==> config.mk <==
export PLATFORM = ihp-sg13g2
export DESIGN_NAME = regfile_write_arbiter
export DESIGN_NICKNAME = d
export VERILOG_FILES = /design/src/rtl/regfile_pkg.sv /design/src/rtl/rr_arbiter2.sv /design/src/rtl/regfile_write_arbiter.sv
export SDC_FILE = /design/constraint.sdc
export NUM_CORES = 1
export LEC_CHECK = 0
export BUFFER_PORTS_ARGS = -buffer_cell sg13g2_buf_2
export CAP_MARGIN = 30
export CORE_UTILIZATION = 50
export CTS_CLUSTER_SIZE = 5
export DETAILED_ROUTE_END_ITERATION = 10
export HOLD_SLACK_MARGIN = 0.05
export PLACE_DENSITY = 0.82
export SLEW_MARGIN = 20
export SYNTH_ARGS = -nofsm -noshare
export SYNTH_HDL_FRONTEND = slang
export SYNTH_SLANG_ARGS = --single-unit
==> constraint.sdc <==
create_clock -name clk -period 1.15 [get_ports clk]
set_clock_uncertainty 0.1 [all_clocks]
set_input_delay 0.23 -clock clk [delete_from_list [all_inputs] [get_ports clk]]
set_output_delay 0.23 -clock clk [all_outputs]
set_load 0.05 [all_outputs]
==> src/rtl/regfile_pkg.sv <==
// ---------------------------------------------------------------------------
// regfile_pkg
// Shared definitions for the register-file write arbiter:
//   - default data/address widths
//   - arbiter state encoding (CLEAR sweep, RUN)
//   - requester index constants (ALU writeback = 0, load writeback = 1)
//   - small helper to turn a one-hot two-bit grant into a requester index
// ---------------------------------------------------------------------------
package regfile_pkg;

    localparam int DATA_W_DEF = 32;
    localparam int ADDR_W_DEF = 3;

    // CLEAR is only reachable when the clear-sweep build option is enabled.
    typedef enum logic {
        ST_CLEAR = 1'b0,
        ST_RUN   = 1'b1
    } arb_state_e;

    localparam logic REQ_ALU  = 1'b0;
    localparam logic REQ_LOAD = 1'b1;

    // Index of the granted requester; requester 1 only when its grant bit is set.
    function automatic logic grant_index(input logic [1:0] grant);
        logic idx;
        case (grant)
            2'b10:   idx = REQ_LOAD;
            2'b01:   idx = REQ_ALU;
            default: idx = REQ_ALU;
        endcase
        return idx;
    endfunction

endpackage

==> src/rtl/rr_arbiter2.sv <==
// ---------------------------------------------------------------------------
// rr_arbiter2
// Two-requester round-robin grant logic (purely combinational).
//   req[1:0]    in  : request bits, bit N = requester N wants a grant
//   last_grant  in  : index of the requester that won the previous transfer
//   grant[1:0]  out : one-hot grant (or zero when nobody requests)
// On a tie the requester that did not win last time is granted, so a
// sustained dual request alternates 0,1,0,1.
// ---------------------------------------------------------------------------
module rr_arbiter2
    import regfile_pkg::*;
(
    input  logic [1:0] req,
    input  logic       last_grant,
    output logic [1:0] grant
);

    // Round-robin grant decode.
    always_comb begin
        grant = 2'b00;
        case (req)
            2'b01: grant = 2'b01;
            2'b10: grant = 2'b10;
            2'b11: begin
                if (last_grant == REQ_ALU) begin
                    grant = 2'b10;
                end else begin
                    grant = 2'b01;
                end
            end
            default: grant = 2'b00;
        endcase
    end

endmodule

==> src/rtl/regfile_write_arbiter.sv <==
// ---------------------------------------------------------------------------
// regfile_write_arbiter
// Arbitrates two writeback sources (ALU = requester 0, load = requester 1)
// onto the single write port of a register file.
//
// Ports:
//   clk                     rising-edge clock
//   rst                     synchronous active-high reset
//   wb0_valid/addr/data     requester 0 write request
//   wb0_ready               requester 0 accepted this cycle (combinational)
//   wb1_valid/addr/data     requester 1 write request
//   wb1_ready               requester 1 accepted this cycle (combinational)
//   RegWrite                register-file write enable (registered)
//   write_reg               register-file write address (registered)
//   write_data              register-file write data (registered)
//   busy                    high while the post-reset clear sweep runs
//
// Build option: define REGFILE_WRITE_ARBITER_CLEAR_EN to zero every register
// after reset (one address per cycle) before accepting writebacks. Without
// it the arbiter runs immediately after reset and busy is tied low.
//
// A transfer at edge N appears on RegWrite/write_reg/write_data during cycle
// N+1. Writes to register 0 are accepted but suppressed (RegWrite stays low)
// because register 0 is hardwired.
// ---------------------------------------------------------------------------
module regfile_write_arbiter
    import regfile_pkg::*;
#(
    parameter int DATA_W = DATA_W_DEF,
    parameter int ADDR_W = ADDR_W_DEF
) (
    input  logic              clk,
    input  logic              rst,
    input  logic              wb0_valid,
    input  logic [ADDR_W-1:0] wb0_addr,
    input  logic [DATA_W-1:0] wb0_data,
    output logic              wb0_ready,
    input  logic              wb1_valid,
    input  logic [ADDR_W-1:0] wb1_addr,
    input  logic [DATA_W-1:0] wb1_data,
    output logic              wb1_ready,
    output logic              RegWrite,
    output logic [ADDR_W-1:0] write_reg,
    output logic [DATA_W-1:0] write_data,
    output logic              busy
);

    logic [1:0]        req_s;
    logic [1:0]        grant_s;
    logic              run_s;
    logic              xfer_s;
    logic              xfer_idx_s;
    logic [ADDR_W-1:0] xfer_addr_s;
    logic [DATA_W-1:0] xfer_data_s;

    logic              last_grant_r;
    logic              reg_write_r;
    logic [ADDR_W-1:0] write_reg_r;
    logic [DATA_W-1:0] write_data_r;

`ifdef REGFILE_WRITE_ARBITER_CLEAR_EN
    arb_state_e        state_r;
    logic [ADDR_W-1:0] clr_cnt_r;
    logic              busy_r;
`endif

    // Request vector into the round-robin core.
    always_comb begin
        req_s = {wb1_valid, wb0_valid};
    end

    rr_arbiter2 u_rr_arbiter2 (
        .req        (req_s),
        .last_grant (last_grant_r),
        .grant      (grant_s)
    );

`ifdef REGFILE_WRITE_ARBITER_CLEAR_EN
    // Grants are only honoured once the clear sweep has finished.
    always_comb begin
        if (state_r == ST_RUN) begin
            run_s = 1'b1;
        end else begin
            run_s = 1'b0;
        end
    end
`else
    // Without the clear sweep the arbiter is always running.
    always_comb begin
        run_s = 1'b1;
    end
`endif

    // Ready is suppressed during reset so no transfer is seen at a reset edge.
    always_comb begin
        if (run_s && !rst) begin
            wb0_ready = grant_s[0];
            wb1_ready = grant_s[1];
        end else begin
            wb0_ready = 1'b0;
            wb1_ready = 1'b0;
        end
    end

    // Select the winning requester's payload.
    always_comb begin
        xfer_s     = (wb0_valid && wb0_ready) || (wb1_valid && wb1_ready);
        xfer_idx_s = grant_index({wb1_ready, wb0_ready});
        if (xfer_idx_s == REQ_LOAD) begin
            xfer_addr_s = wb1_addr;
            xfer_data_s = wb1_data;
        end else begin
            xfer_addr_s = wb0_addr;
            xfer_data_s = wb0_data;
        end
    end

    // Registered write port, last-grant pointer and optional clear sequencer.
    always_ff @(posedge clk) begin
        if (rst) begin
            reg_write_r  <= 1'b0;
            write_reg_r  <= {ADDR_W{1'b0}};
            write_data_r <= {DATA_W{1'b0}};
            // Pointing at requester 1 makes requester 0 win the first tie.
            last_grant_r <= REQ_LOAD;
`ifdef REGFILE_WRITE_ARBITER_CLEAR_EN
            state_r      <= ST_CLEAR;
            clr_cnt_r    <= {ADDR_W{1'b0}};
            busy_r       <= 1'b1;
`endif
        end
`ifdef REGFILE_WRITE_ARBITER_CLEAR_EN
        else if (state_r == ST_CLEAR) begin
            reg_write_r  <= 1'b1;
            write_reg_r  <= clr_cnt_r;
            write_data_r <= {DATA_W{1'b0}};
            clr_cnt_r    <= clr_cnt_r + {{(ADDR_W-1){1'b0}}, 1'b1};
            if (clr_cnt_r == {ADDR_W{1'b1}}) begin
                state_r <= ST_RUN;
                busy_r  <= 1'b0;
            end else begin
                state_r <= ST_CLEAR;
                busy_r  <= 1'b1;
            end
        end
`endif
        else if (xfer_s) begin
            // Register 0 is hardwired: accept the transfer, drop the write.
            reg_write_r  <= (xfer_addr_s != {ADDR_W{1'b0}});
            write_reg_r  <= xfer_addr_s;
            write_data_r <= xfer_data_s;
            last_grant_r <= xfer_idx_s;
        end else begin
            reg_write_r  <= 1'b0;
        end
    end

    assign RegWrite   = reg_write_r;
    assign write_reg  = write_reg_r;
    assign write_data = write_data_r;

`ifdef REGFILE_WRITE_ARBITER_CLEAR_EN
    assign busy = busy_r;
`else
    assign busy = 1'b0;
`endif

endmodule

==> ihp-sg13g2_excerpts/config.mk <==
# Excerpt of ihp-sg13g2/config.mk
# The design's config.mk overrides what is set with ?=.
export DONT_USE_CELLS += \
sg13g2_lgcp_1 \
sg13g2_sighold \
sg13g2_slgcp_1 \
sg13g2_dfrbp_2
export IO_PLACER_V ?= Metal2
export IO_PLACER_H ?= Metal3
export MIN_ROUTING_LAYER    ?= Metal2
export MAX_ROUTING_LAYER    ?= Metal5
==> ihp-sg13g2_excerpts/tech.lef <==
# Excerpt of ihp-sg13g2/lef/sg13g2_tech.lef
LAYER Metal1
  TYPE ROUTING ;
  DIRECTION HORIZONTAL ;
  PITCH 0.42 ;
  WIDTH 0.16 ;
END Metal1
LAYER Metal2
  TYPE ROUTING ;
  DIRECTION VERTICAL ;
  PITCH 0.48 ;
  WIDTH 0.20 ;
END Metal2
LAYER Metal3
  TYPE ROUTING ;
  DIRECTION HORIZONTAL ;
  PITCH 0.42 ;
  WIDTH 0.20 ;
END Metal3
LAYER Metal4
  TYPE ROUTING ;
  DIRECTION VERTICAL ;
  PITCH 0.48 ;
  WIDTH 0.20 ;
END Metal4
LAYER Metal5
  TYPE ROUTING ;
  DIRECTION HORIZONTAL ;
  PITCH 0.42 ;
  WIDTH 0.20 ;
END Metal5
# Excerpt of ihp-sg13g2/lef/sg13g2_stdcell.lef
SITE CoreSite
  CLASS CORE ;
  SIZE 0.48 BY 3.78 ;
END CoreSite
==> ihp-sg13g2_excerpts/setRC.tcl <==
# Excerpt of ihp-sg13g2/setRC.tcl
# Resistance in kohm and capacitance in pF, per um of wire. Final timing uses extracted values instead.
set_layer_rc -layer Metal2 -resistance 2.53519E-03 -capacitance 1.69121E-04
set_layer_rc -layer Metal3 -resistance 1.54329E-03 -capacitance 1.82832E-04
set_layer_rc -layer Metal4 -resistance 6.31424E-04 -capacitance 1.66454E-04
set_layer_rc -layer Metal5 -resistance 6.84051E-04 -capacitance 8.57431E-05
set_wire_rc -signal -resistance 2.07259E-03 -capacitance 1.73072E-04
set_wire_rc -clock -resistance 2.48603E-03 -capacitance 1.44812E-04
==> ihp-sg13g2_excerpts/cells.lib <==
/* An excerpt, not the whole library; the values are those that the flow read. Cells: for some kinds
   of gate, the type with the most total area after synthesis of the first run. Some cells of the
   worst setup path after synthesis of the first run are included. Delay tables are given for some
   arcs of that path, cut to the rows and columns near its slews and loads. Other cells, attributes
   and tables are omitted. */
/* ihp-sg13g2/lib/sg13g2_stdcell_typ_1p20V_25C.lib */
library (sg13g2_stdcell_typ_1p20V_25C) {
  delay_model : table_lookup;
  capacitive_load_unit (1,pf);
  leakage_power_unit : "1pW";
  time_unit : "1ns";
  voltage_unit : "1V";
  nom_temperature : 25;
  nom_voltage : 1.2;
  operating_conditions (sg13g2_stdcell_typ_1p20V_25C) {
    process : 1;
    temperature : 25;
    voltage : 1.2;
  }
  lu_table_template (TIMING_DELAY_7x7ds1) {
    variable_1 : input_net_transition;
    variable_2 : total_output_net_capacitance;
  }
  cell (sg13g2_a221oi_1) {
    area : 14.5152;
    cell_leakage_power : 157.856;
    pin (Y) {
      direction : "output";
      function : "!((A1*A2)+(B1*B2)+C1)";
    }
    pin (A1) {
      direction : "input";
      capacitance : 0.00296655;
      rise_capacitance : 0.00294125;
      fall_capacitance : 0.00299185;
    }
    pin (A2) {
      direction : "input";
      capacitance : 0.00300247;
      rise_capacitance : 0.00305076;
      fall_capacitance : 0.00295419;
    }
    pin (B1) {
      direction : "input";
      capacitance : 0.00292453;
      rise_capacitance : 0.00291621;
      fall_capacitance : 0.00293285;
    }
    pin (B2) {
      direction : "input";
      capacitance : 0.00302059;
      rise_capacitance : 0.00308525;
      fall_capacitance : 0.00295594;
    }
    pin (C1) {
      direction : "input";
      capacitance : 0.0028559;
      rise_capacitance : 0.00293337;
      fall_capacitance : 0.00277843;
    }
  }
  cell (sg13g2_and3_1) {
    area : 12.7008;
    cell_leakage_power : 146.662;
    pin (X) {
      direction : "output";
      function : "(A*B*C)";
    }
    pin (A) {
      direction : "input";
      capacitance : 0.00253572;
      rise_capacitance : 0.0025286;
      fall_capacitance : 0.00254283;
    }
    pin (B) {
      direction : "input";
      capacitance : 0.00251441;
      rise_capacitance : 0.00255653;
      fall_capacitance : 0.00247229;
    }
    pin (C) {
      direction : "input";
      capacitance : 0.00252248;
      rise_capacitance : 0.00257661;
      fall_capacitance : 0.00246835;
    }
  }
  cell (sg13g2_buf_2) {
    area : 9.072;
    pin (X) {
      direction : "output";
      function : "A";
      timing () {
        related_pin : "A";
        timing_sense : positive_unate;
        timing_type : combinational;
        cell_rise (TIMING_DELAY_7x7ds1) {
          index_1 ("0.0966, 0.174");
          index_2 ("0.001, 0.0468");
          values ( \
            "0.0935084, 0.164723", \
            "0.117733, 0.190429" \
          );
        }
      }
    }
    pin (A) {
      direction : "input";
      capacitance : 0.00261926;
      rise_capacitance : 0.002663;
      fall_capacitance : 0.00257552;
    }
  }
  cell (sg13g2_dfrbpq_1) {
    area : 48.9888;
    cell_leakage_power : 510.516;
    pin (Q) {
      direction : "output";
      function : "IQ";
    }
    pin (CLK) {
      direction : "input";
      capacitance : 0.00276968;
      rise_capacitance : 0.00296935;
      fall_capacitance : 0.00253673;
    }
    pin (D) {
      direction : "input";
      capacitance : 0.00141962;
      rise_capacitance : 0.00140953;
      fall_capacitance : 0.00142972;
    }
    pin (RESET_B) {
      direction : "input";
      capacitance : 0.00508666;
      rise_capacitance : 0.00509659;
      fall_capacitance : 0.00507838;
    }
    ff (IQ,IQN) {
      clear : "RESET_B'";
      clocked_on : "CLK";
      next_state : "D";
    }
  }
  cell (sg13g2_inv_1) {
    area : 5.4432;
    pin (Y) {
      direction : "output";
      function : "!(A)";
      timing () {
        related_pin : "A";
        timing_sense : negative_unate;
        timing_type : combinational;
        cell_rise (TIMING_DELAY_7x7ds1) {
          index_1 ("0.0186, 0.0966, 0.174");
          index_2 ("0.0234, 0.039, 0.0648");
          values ( \
            "0.0848969, 0.128137, 0.199515", \
            "0.127379, 0.172342, 0.243951", \
            "0.16103, 0.211237, 0.285953" \
          );
        }
      }
    }
    pin (A) {
      direction : "input";
      capacitance : 0.00286745;
      rise_capacitance : 0.0029192;
      fall_capacitance : 0.00281571;
    }
  }
  cell (sg13g2_nor2_1) {
    area : 7.2576;
    pin (Y) {
      direction : "output";
      function : "!(A+B)";
      timing () {
        related_pin : "B";
        timing_sense : negative_unate;
        timing_type : combinational;
        cell_fall (TIMING_DELAY_7x7ds1) {
          index_1 ("0.0186, 0.0966");
          index_2 ("0.001, 0.0234");
          values ( \
            "0.0219387, 0.0737406", \
            "0.0431965, 0.119781" \
          );
        }
      }
    }
    pin (A) {
      direction : "input";
      capacitance : 0.00304068;
      rise_capacitance : 0.00301218;
      fall_capacitance : 0.00306918;
    }
    pin (B) {
      direction : "input";
      capacitance : 0.00291906;
      rise_capacitance : 0.00299277;
      fall_capacitance : 0.00284534;
    }
  }
  cell (sg13g2_nor3_1) {
    area : 9.072;
    pin (Y) {
      direction : "output";
      function : "!(A+B+C)";
      timing () {
        related_pin : "C";
        timing_sense : negative_unate;
        timing_type : combinational;
        cell_rise (TIMING_DELAY_7x7ds1) {
          index_1 ("0.0186, 0.0966, 0.174");
          index_2 ("0.039, 0.0648");
          values ( \
            "0.392517, 0.618077", \
            "0.42247, 0.648649", \
            "0.452484, 0.678887" \
          );
        }
      }
    }
    pin (A) {
      direction : "input";
      capacitance : 0.00301098;
      rise_capacitance : 0.00297013;
      fall_capacitance : 0.00305182;
    }
    pin (B) {
      direction : "input";
      capacitance : 0.00302226;
      rise_capacitance : 0.00301265;
      fall_capacitance : 0.00303188;
    }
    pin (C) {
      direction : "input";
      capacitance : 0.00289876;
      rise_capacitance : 0.00297618;
      fall_capacitance : 0.00282134;
    }
  }
  cell (sg13g2_or3_1) {
    area : 12.7008;
    cell_leakage_power : 121.923;
    pin (X) {
      direction : "output";
      function : "(A+B+C)";
    }
    pin (A) {
      direction : "input";
      capacitance : 0.00259423;
      rise_capacitance : 0.00260481;
      fall_capacitance : 0.00258366;
    }
    pin (B) {
      direction : "input";
      capacitance : 0.00252763;
      rise_capacitance : 0.00256438;
      fall_capacitance : 0.00249088;
    }
    pin (C) {
      direction : "input";
      capacitance : 0.00240308;
      rise_capacitance : 0.00249939;
      fall_capacitance : 0.00230678;
    }
  }
}
* Yosys cells after proc, flatten, opt, wreduce, memory -nomap -nowiden
Index checks and enable logic that the tools add are counted.
** Operators by class
- Equality and inequality tests :: 4
- Muxes and demuxes :: 7
- Reduce and logical (&&, ||, !) cells :: 5
- Bitwise logic cells :: 1
** Operators by type and width (number)
- $mux W32 :: 1
- $eq A2 B2 Y1 const B :: 3
- $pmux W2 S3 :: 1
- $mux W1 :: 3
- $mux W3 :: 1
- $reduce_bool A3 Y1 :: 1
- $eq A2 B1 Y1 const B :: 1
- $logic_and A1 B1 Y1 :: 2
- $mux W2 :: 1
- $reduce_or A2 Y1 :: 1
- $logic_or A1 B1 Y1 :: 1
- $not A1 Y1 :: 1
** Storage, ports and cells
- Logic and storage cells :: 21
- Flip-flop bits (word level) :: 37

* Longest topological paths before layout
Gate-level depths: netlist of the first run.
- Word-level depth :: 7
- Gate-level depth with buffers :: 5
- Depth with buffers taken out :: 3

* Hierarchy
A second synthesis of the first run with hierarchy kept.
** Unflattened totals
- Cells, all modules :: 217
- Area total of the unflattened synthesis :: 3597.9 sq um
** By module, submodules not included
- regfile_write_arbiter :: sequential area each 1812.6 sq um, area each 3565.3 sq um, cells an instance 213, times used 1
- rr_arbiter2 :: sequential area each 0.0 sq um, area each 32.7 sq um, cells an instance 4, times used 1

* Least setup slack after synthesis of the first run
Ideal clock, no wire load.
- Path kind :: input to output
- Start :: in wb1_valid
- End :: out wb0_ready
- Data arrival time :: 999 ps
- Stages :: 4
- Slack :: -179 ps
- Buffers on the path :: 1
- Data required time :: 820 ps
- Cell sequence :: inv_1 -> buf_2 -> nor2_1 -> nor3_1
** On the way
- Word-level cells in the longest chain between the ends :: 3
** Ends and longest elaborated chain
- start: declaration :: line regfile_write_arbiter.sv:38 : input logic wb1_valid,
- $eq A2 B2 Y1 / $eq A2 B1 Y1 (equally long branches) :: line rr_arbiter2.sv:21 : case (req)
- $pmux W2 S3 * :: line rr_arbiter2.sv:21
- $mux W1 * :: line regfile_write_arbiter.sv:96 : if (run_s && !rst) begin
- end: declaration :: line regfile_write_arbiter.sv:37 : output logic wb0_ready,
Every way passes the cells marked *; elsewhere a longest branch is shown, timed or not.

* Final worst setup path of the first run
- Start :: in wb1_valid
- End :: out wb1_ready
** On the way
- Word-level cells in the longest chain between the ends :: 3
** Ends and longest elaborated chain
- $eq A2 B2 Y1 / $eq A2 B1 Y1 (equally long branches) :: line rr_arbiter2.sv:21
- $pmux W2 S3 * :: line rr_arbiter2.sv:21
- $mux W1 * :: line regfile_write_arbiter.sv:96
- end: declaration :: line regfile_write_arbiter.sv:41 : output logic wb1_ready,
Marked as above.

* Use of the excerpt's cells after synthesis of the first run
** Cells by type
- dfrbpq_1 :: number 37, area of all instances 1812.6 sq um
- a221oi_1 :: number 36, area of all instances 522.5 sq um
- or3_1 :: number 36, area of all instances 457.2 sq um
- and3_1 :: number 35, area of all instances 444.5 sq um
- buf_2 :: number 15, area of all instances 136.1 sq um
- nor3_1 :: number 2, area of all instances 18.1 sq um
- inv_1 :: number 2, area of all instances 10.9 sq um
- nor2_1 :: number 1, area of all instances 7.3 sq um
- types not in the excerpt (13) :: number 95, area of all instances 943.5 sq um
- total :: number 259, area of all instances 4352.7 sq um

* Cell delays on the worst setup path before layout of the first run
Ideal clock, no wire load.
** Launch
- Path kind :: input to output
- Arrival at the input port :: 0.2300 ns
** Arc by arc
- inv_1 :: pins A->Y, transitions fall->rise, input slew 0.0000 ns, load capacitance 0.0286 pF, cell delay 0.0890 ns, arrival at the output 0.3190 ns
- buf_2 :: pins A->X, transitions rise->rise, input slew 0.1198 ns, load capacitance 0.0295 pF, cell delay 0.1453 ns, arrival at the output 0.4643 ns
- nor2_1 :: pins B->Y, transitions rise->fall, input slew 0.0726 ns, load capacitance 0.0028 pF, cell delay 0.0423 ns, arrival at the output 0.5066 ns
- nor3_1 :: pins C->Y, transitions fall->rise, input slew 0.0271 ns, load capacitance 0.0500 pF, cell delay 0.4920 ns, arrival at the output 0.9985 ns
** At the end point
- Data arrival time :: 0.9985 ns
- Data required time :: 0.8200 ns
- Slack :: -0.1785 ns

==> flow_summary.json, run 1 <==
{
  "outcome": "complete, no violations",
  "synth_comb_area_leader": "simple AND/OR/NAND/NOR gates",
  "synth_xor_area_frac": 0,
  "initial_core_util": 0.518,
  "drive_gt1_frac": 0.349,
  "ir_worst_vdd_mv": 4.72,
  "synth.yosys.seq_area_share": 0.416,
  "synth_compound_area_frac": 0.125,
  "critical_path_class": "primary input to output pin",
  "rsz0062_at_grt": "false",
  "hold_path.class": "primary input to flop",
  "num_vias": 2406,
  "wl_um": 10600,
  "wl_per_cell_um": 23.6,
  "metal2_length_um": 6030,
  "grtUsageTotal": 0.0899,
  "area_delta_synth_final_pct": 40.6,
  "ys_types": 21,
  "min_period_ns": 1.10,
  "drtPass1Iterations": 4,
  "hold_violations": 0,
  "maxSlewViolCount": 0,
  "critPathCaptureType": "output pin",
  "diodes": 0,
  "cp.arrival_ns": 0.77,
  "path_clk_slew_ns": 0.04,
  "drc": 0,
  "hold_buffers": 0,
  "dpl.hpwl_um": 8820,
  "cts_buffers": 9,
  "cts_tree": "done",
  "die_w_um": 128,
  "wl_metal4_um": 286,
  "ios": 113,
  "finalSetupViolCount": 0,
  "synthSimpleGateAreaFrac": 0.373,
  "max_freq_mhz": 912,
  "viasPerCell": 5.35,
  "p_total_mw": 3.20,
  "finalCritPeriodShare": 0.953,
  "cpLargestDelayFamily": "buffers and inverters",
  "avgSynthCellArea_um2": 16.8,
  "yosys_warnings": 1,
  "post-place-cells": 437,
  "cts_root_buffer": "buf_4",
  "htreeDepth": 3,
  "cp_cell_sequence": "buf_2 -> nor2b_2 -> buf_1 -> and2_1 -> buf_4",
  "utilization": 0.728,
  "power.leakage_nw": 183,
  "taps": 0,
  "clock_path_buffers": 2,
  "drv_cap": 0,
  "grt_pass1_vias": 2551,
  "cp_num_buf_inv": 3,
  "grt_max_degree": 9,
  "top_layer": "Metal4",
  "ys_ff_latch": 37,
  "io_buffers": 111,
  "nets": 523,
  "cp.required_ns": 0.82,
  "max_slew_margin": 0.925,
  "critPathSlowestCell": "nor2b_2",
  "dieArea_mm2": 0.0165,
  "syn_area_mm2": 0.00435,
  "place_congestion": 0.520,
  "route.metal3.wl_um": 4310,
  "dr.first_iter.drc_count": 167,
  "drtAntennaViolNets": 0,
  "antenna_found_initial": 0,
  "clock_sinks": 37,
  "clkLatencyLatePin_ns": 0.22,
  "synth_mux_area_frac": 0,
  "p_per_area_mw_per_mm2": 523,
  "die_h_um": 128,
  "startpoint_type": "primary input",
  "drv_fanout": 0,
  "grt_pass1_wl_um": 16200,
  "final_cell_mix": "126 x buf_2, 37 x tiehi",
  "netlist_instances": 259,
  "largest_reg_flops": 32,
  "core.rowCount": 24,
  "core_area_mm2": 0.00840,
  "fin_cells": 450,
  "final_common_cell": "buf_2",
  "crit_path_max_incr_delay_ns": 0.14,
  "grt_remaining_overflow": 0,
  "worstPathMaxFanout": 3,
  "worstMarginPinSlew_ns": 0.187
}
cells in the mapped netlist:
library cell	instances	area share
a21o_1	1	0.0029
buf_1	7	0.012
buf_4	3	0.010
dfrbpq_1	37	0.42
buf_8	5	0.027
inv_1	2	0.0025
nor3_1	2	0.0042
or3_1	36	0.11
buf_2	15	0.031
tiehi	1	0.0017
nand3_1	1	0.0021
a221oi_1	36	0.12
and2_1	36	0.075
nand2b_1	36	0.075
nand2_1	1	0.0017
nor2_1	1	0.0017
o21ai_1	1	0.0021
nor3_2	1	0.0038
nor2b_1	1	0.0021
and3_1	35	0.10
tielo	1	0.0017
metal layers:
| layer | track usage | up-vias |
|---|---|---|
| Metal5 | 0 | - |
| Metal3 | 0.134 | 54 |
| Metal4 | 0 | 0 |
| Metal1 | - | 1317 |
| Metal2 | 0.238 | 1035 |
final timing paths:
check	startpoint	endpoint	slack, ns	depth (start not counted)
max	wb1_valid	wb1_ready	0.05	5
min	wb0_data[21]	write_data[21]$_SDFFE_PP0P_	0.18	4
max reg2reg	last_grant_r$_SDFFE_PP1P_	write_data[10]$_SDFFE_PP0P_	0.14	6
min reg2reg	last_grant_r$_SDFFE_PP1P_	last_grant_r$_SDFFE_PP1P_	0.27	2
kinds of logic (layout without fill, tap and decap cells):
family | count (synthesis) | after routing
AND/OR/NAND/NOR | 150 | 150
AO/OA/AOI/OAI | 38 | 38
buffers and inverters | 32 | 187
flip-flops | 37 | 37
other | 2 | 38
report_power, final:
part	total, mW	internal [mW]	switching (mW)
Clock	0.596	0.294	0.301
Combinational	0.705	0.298	0.407
Sequential	1.90	1.87	0.0337
Total	3.20	2.46	0.742
cell type report:
type | count | area (um^2)
Multi-Input combinational cell | 188 | 2180
Tie cell | 38 | 276
Clock inverter | 3 | 16.3
Timing Repair Buffer | 173 | 1690
Sequential cell | 37 | 1810
Inverter | 2 | 10.9
Clock buffer | 9 | 131
Fill cell | 409 | 2290
worst min-delay path: stages:
cell and delay, ns:
buf_2 0.06, nand2b_1 0.03, a221oi_1 0.03, or3_1 0.12
through the flow:
step / area (um^2) / hold slack, ns / setup slack [ns] / setup TNS (ns)
final: 6120 / 0.179 / 0.0537 / 0
after global routing: 6120 / 0.148 / 0.00953 / 0
after CTS: 6100 / 0.167 / 0.0143 / 0
after detailed placement: 5930 / 0.256 / -0.213 / -1.75
after global placement: 5930 / 0.245 / -0.00374 / -0.0186
after floorplan: 4620 / 0.229 / 0.0319 / 0
timing repair:
item | 4_1_cts | 5_1_grt
pin swaps | 0 | 0
hold endpoints to repair | 0 | 0
resized for setup | 4 | 2
setup buffers | 0 | 1
setup endpoints to repair | 1 | 2
Power figures use the tool's default switching activity.
==> run 2: changes to the inputs <==
--- a/config.mk
+++ b/config.mk
@@ -7,12 +7,12 @@
 export LEC_CHECK = 0
 export BUFFER_PORTS_ARGS = -buffer_cell sg13g2_buf_2
 export CAP_MARGIN = 30
+export CORE_MARGIN = 20
 export CORE_UTILIZATION = 50
 export CTS_CLUSTER_SIZE = 5
 export DETAILED_ROUTE_END_ITERATION = 10
 export HOLD_SLACK_MARGIN = 0.05
 export PLACE_DENSITY = 0.82
-export SLEW_MARGIN = 20
 export SYNTH_ARGS = -nofsm -noshare
 export SYNTH_HDL_FRONTEND = slang
 export SYNTH_SLANG_ARGS = --single-unit
==> flow_summary.json, run 2 (synthesis results as in run 1) <==
{
  "final_cell_mix": "117 x buf_2, 37 x tiehi",
  "clock_path_buffers": 2,
  "nets": 514,
  "place_area_mm2": 0.00595,
  "hold_start": "rst",
  "path_clk_slew_ns": 0.04,
  "place_congestion": 0.545,
  "cts_root_buffer": "buf_4",
  "cp.arrival_ns": 0.76,
  "clock_sinks": 37,
  "core_area_mm2": 0.00810,
  "utilization": 0.758,
  "cp_cell_sequence": "nand2_2 -> buf_4 -> and2_1 -> buf_8",
  "power.leakage_nw": 165,
  "r2r_cells": 6,
  "num_vias": 2430,
  "critPathSlowestCell": "dfrbpq_2",
  "cts_buffers": 9,
  "drc": 0,
  "diodes": 0,
  "clkLatencyLatePin_ns": 0.23,
  "worstMarginPinSlew_ns": 0.182,
  "worstPathMaxFanout": 6,
  "startpoint_type": "flop",
  "io_buffers": 111,
  "max_slew_margin": 0.927,
  "crit_start": "last_grant_r$_SDFFE_PP1P_",
  "cts_tree": "done",
  "r2r_end": "write_data[29]$_SDFFE_PP0P_",
  "ir_worst_vdd_mv": 5.09,
  "critical_path_class": "flop to output pin",
  "p_per_area_mw_per_mm2": 524,
  "core.rowCount": 23,
  "grt_pass1_wl_um": 17000,
  "largest_reg_flops": 32,
  "crit_path_max_incr_delay_ns": 0.20,
  "viasPerCell": 5.51,
  "maxSlewViolCount": 0,
  "p_total_mw": 3.22,
  "antenna_found_initial": 0,
  "hold_path.class": "primary input to flop",
  "grt_remaining_overflow": 0,
  "critPathCaptureType": "output pin",
  "max_freq_mhz": 918,
  "dpl.hpwl_um": 9010,
  "hold_depth": 2,
  "fin_area_mm2": 0.00614,
  "min_period_ns": 1.09,
  "ios": 113,
  "hold_violations": 0,
  "drv_cap": 0,
  "grt_max_degree": 9,
  "r2r_slack_ns": 0.09,
  "fin_ws_ns": 0.0610,
  "outcome": "complete, no violations",
  "drive_gt1_frac": 0.351,
  "final_common_cell": "buf_2",
  "finalSetupViolCount": 0,
  "rsz0062_at_grt": "false",
  "drtPass1Iterations": 4,
  "cpLargestDelayFamily": "flip-flops",
  "grtUsageTotal": 0.0879,
  "wl_per_cell_um": 25.0,
  "dieArea_mm2": 0.0178,
  "grt_pass1_vias": 2578,
  "dr.first_iter.drc_count": 158,
  "dp_slack_ns": -0.0327,
  "die_h_um": 133,
  "initial_core_util": 0.538,
  "fin_tns_setup_ns": 0,
  "area_delta_synth_final_pct": 41.0,
  "drtAntennaViolNets": 0,
  "wl_um": 11000,
  "taps": 0,
  "rr_startpoint": "last_grant_r$_SDFFE_PP1P_",
  "finalCritPeriodShare": 0.947,
  "drv_fanout": 0,
  "cp_num_buf_inv": 2,
  "hold_path_end": "last_grant_r$_SDFFE_PP1P_",
  "die_w_um": 133,
  "cp.required_ns": 0.82,
  "htreeDepth": 3
}
run 2: cell types whose count changed in the layout (fill, tap and decap cells not counted), sizes merged:
cell / previous run / this run
buf: 182 / 173
run 2: worst reg2reg max path: cells and delay by family (launching register included):
| kind | cells | stage delay [ns] |
|---|---|---|
| flops | 1 | 0.20 |
| compound gates | 1 | 0.17 |
| buf+inv | 3 | 0.30 |
| simple gates | 2 | 0.17 |
run 2: layout make-up:
cell class / instances / area [um^2]
multi-input cells: 188 / 2180
fillers: 390 / 1960
flip-flops and latches: 37 / 1810
repair buffers: 164 / 1710
tie cells: 38 / 276
clock buffers: 9 / 131
clock inverters: 3 / 16.3
inverters: 2 / 10.9
run 2: routing by layer:
metal / share of wire / wire length, um / vias to the layer above / track usage
Metal3: 0.42 / 4610 / 47 / 0.127
Metal1: - / - / 1295 / -
Metal5: 0 / 0 / - / 0
Metal4: 0.017 / 186 / 0 / 0
Metal2: 0.56 / 6220 / 1088 / 0.239
run 2: worst max-delay path by stage:
stage	end	slack (ns)	cells past startpoint
after global routing	write_data[1]$_SDFFE_PP0P_	0.005	6
final	wb1_ready	0.06	4
after floorplan	wb0_ready	0.03	4
after global placement	write_data[1]$_SDFFE_PP0P_	-0.02	6
after CTS	wb1_ready	0.04	4
after detailed placement	write_data[29]$_SDFFE_PP0P_	-0.03	6
run 2: power breakdown:
group          switching (mW)  internal [mW]  total [mW]
combinational           0.409          0.306       0.716
clock                   0.307          0.294       0.602
sequential             0.0328           1.87        1.90
total                   0.749           2.47        3.22
run 2: what timing repair did:
item,CTS,global route
setup buffers,1,0
hold buffers,0,0
endpoints found under the setup margin,1,8
gates resized for setup,3,6
pin swaps,1,4
endpoints found under the hold margin,0,0
run 2: metrics by stage:
stage	instances	hold slack (ns)
floorplan	295	0.229
global placement	428	0.257
detailed placement	428	0.250
CTS	441	0.0872
global route	441	0.0833
finish	441	0.101
==> run 3: changes to the inputs <==
--- a/config.mk
+++ b/config.mk
@@ -5,10 +5,11 @@
 export SDC_FILE = /design/constraint.sdc
 export NUM_CORES = 1
 export LEC_CHECK = 0
+export ABC_AREA = 1
 export BUFFER_PORTS_ARGS = -buffer_cell sg13g2_buf_2
 export CAP_MARGIN = 30
 export CORE_MARGIN = 20
-export CORE_UTILIZATION = 50
+export CORE_UTILIZATION = 46
 export CTS_CLUSTER_SIZE = 5
 export DETAILED_ROUTE_END_ITERATION = 10
 export HOLD_SLACK_MARGIN = 0.05
==> constraint.sdc (replaced) <==
create_clock -name clk -period 1.15 [get_ports clk]
set_clock_uncertainty 0.1 [all_clocks]
set_input_delay 0.23 -clock clk [delete_from_list [all_inputs] [get_ports clk]]
set_output_delay 0.23 -clock clk [all_outputs]
set_load 0.01 [all_outputs]
==> flow_summary.json, run 3 <==
{
  "fin_cells": 386,
  "diodes": 0,
  "r2r_cells": 6,
  "final_common_cell": "buf_2",
  "ys_types": 19,
  "power.leakage_nw": 147,
  "dr.first_iter.drc_count": 52,
  "yosys_most_used_dff": "dfrbpq_1",
  "viasPerCell": 4.63,
  "core_area_mm2": 0.00674,
  "ys_ff_latch": 37,
  "r2r_end": "write_data[3]$_SDFFE_PP0P_",
  "largest_reg_flops": 32,
  "ir_worst_vdd_mv": 8.59,
  "taps": 0,
  "grt_remaining_overflow": 0,
  "critical_path_class": "flop to output pin",
  "netlist_instances": 217,
  "drv_cap": 0,
  "ios": 113,
  "htreeDepth": 3,
  "maxSlewViolCount": 0,
  "max_slew_margin": 0.930,
  "rr_startpoint": "last_grant_r$_SDFFE_PP1P_",
  "crit_start": "last_grant_r$_SDFFE_PP1P_",
  "yosys.area.top_type": "dfrbpq_1",
  "hold_path_end": "write_data[20]$_SDFFE_PP0P_",
  "drtAntennaViolNets": 0,
  "final_cell_mix": "120 x buf_2, 68 x o21ai_1, 39 x nand2_1",
  "startpoint_type": "flop",
  "grtUsageTotal": 0.0738,
  "min_period_ns": 1.09,
  "cts_root_buffer": "buf_4",
  "die_h_um": 125,
  "core.rowCount": 21,
  "place_congestion": 0.578,
  "fin_area_mm2": 0.00485,
  "place_area_mm2": 0.00468,
  "clkLatencyLatePin_ns": 0.22,
  "hold_violations": 0,
  "hold_buffers": 0,
  "r2r_slack_ns": 0.14,
  "clock_sinks": 37,
  "ys_top_cells_by_area": "dfrbpq_1 54%, o21ai_1 18%, nand2_1 8.9%",
  "io_buffers": 111,
  "cp.arrival_ns": 0.76,
  "cts_buffers": 9,
  "p_total_mw": 2.91,
  "cts_setup_buffers": 0,
  "avgSynthCellArea_um2": 15.4,
  "worstPathMaxFanout": 7,
  "dpl.hpwl_um": 7210,
  "num_vias": 1786,
  "clock_path_buffers": 2,
  "hold_depth": 3,
  "utilization": 0.720,
  "dieArea_mm2": 0.0157,
  "nets": 459,
  "hold_start": "wb0_data[20]",
  "synth.yosys.seq_area_share": 0.543,
  "syn_area_mm2": 0.00334,
  "initial_core_util": 0.495,
  "path_clk_slew_ns": 0.04,
  "yosysMostFrequentCell": "o21ai_1",
  "p_per_area_mw_per_mm2": 599,
  "post-place-cells": 374,
  "cp.required_ns": 0.82,
  "antenna_found_initial": 0,
  "drv_fanout": 0,
  "critPathCaptureType": "output pin",
  "finalCritPeriodShare": 0.949,
  "outcome": "complete, no violations",
  "cts_tree": "done",
  "yosys_warnings": 1,
  "drc": 0,
  "die_w_um": 125,
  "wl_per_cell_um": 21.9,
  "grt_pass1_wl_um": 12400,
  "drtPass1Iterations": 4,
  "worstMarginPinSlew_ns": 0.175,
  "finalSetupViolCount": 0,
  "rsz0062_at_grt": "false",
  "fin_tns_setup_ns": 0,
  "drive_gt1_frac": 0.376,
  "yosys.area.top_type_share": 0.543,
  "hold_path.class": "primary input to flop",
  "grt_pass1_vias": 1826,
  "grt_max_degree": 9,
  "wl_um": 8460,
  "area_delta_synth_final_pct": 45.4,
  "synth_common_cells": "68 x o21ai_1, 41 x nand2_1, 37 x dfrbpq_1",
  "max_freq_mhz": 916
}
-- run 3: worst max-delay path by stage --
stage,endpoint,slack [ns],cells past startpoint
detailed placement,write_data[3]$_SDFFE_PP0P_,-0.03,8
floorplan,write_data[0]$_SDFFE_PP0P_,0.10,6
CTS,wb1_ready,0.003,5
finish,wb1_ready,0.06,5
global route,wb1_ready,0.005,5
global placement,write_data[6]$_SDFFE_PP0P_,0.01,8
-- run 3: repair_timing --
action | in CTS | in global routing
pin swaps | 0 | 0
setup endpoints to repair | 1 | 2
gates resized for setup | 2 | 3
-- run 3: metrics by stage --
step                      hold WS (ns)  worst slack [ns]
after floorplan                  0.192             0.101
after global placement           0.176            0.0129
after detailed placement         0.180           -0.0296
after CTS                        0.108           0.00252
after global routing             0.112           0.00500
final                            0.118            0.0582
-- run 3: critical path, cell delays in order (launching register included) --
cell and delay (ns):
dfrbpq_2 0.20, nand2_2 0.04, nand2_2 0.09, inv_4 0.05
buf_8 0.08, buf_2 0.08
-- run 3: report_power, final --
group,internal (mW),switching [mW]
Sequential,1.88,0.0385
Clock,0.294,0.276
Combinational,0.204,0.218
Total,2.38,0.532
-- run 3: kinds of logic (layout without fill, tap and decap cells) --
family / count (synthesis) / after routing / share of synthesized area
simple gates: 86 / 86 / 0.198
flops: 37 / 37 / 0.543
other cells: 2 / 38 / 0.00435
buf+inv: 23 / 156 / 0.0674
compound gates: 69 / 69 / 0.187
-- run 3: area by class of cell --
type	instances	area, um^2
flip-flops and latches	37	1810
fillers	350	1890
clock buffers	9	131
tie cells	38	276
clock inverters	3	16.3
repair buffers	135	1260
inverters	9	61.7
multi-input cells	155	1290
-- run 3: metal layers --
| metal | share of wire | wire length [um] | GRT usage |
|---|---|---|---|
| Metal5 | 0 | 0 | 0 |
| Metal4 | 0.0050 | 42 | 0 |
| Metal3 | 0.43 | 3620 | 0.115 |
| Metal2 | 0.57 | 4800 | 0.190 |
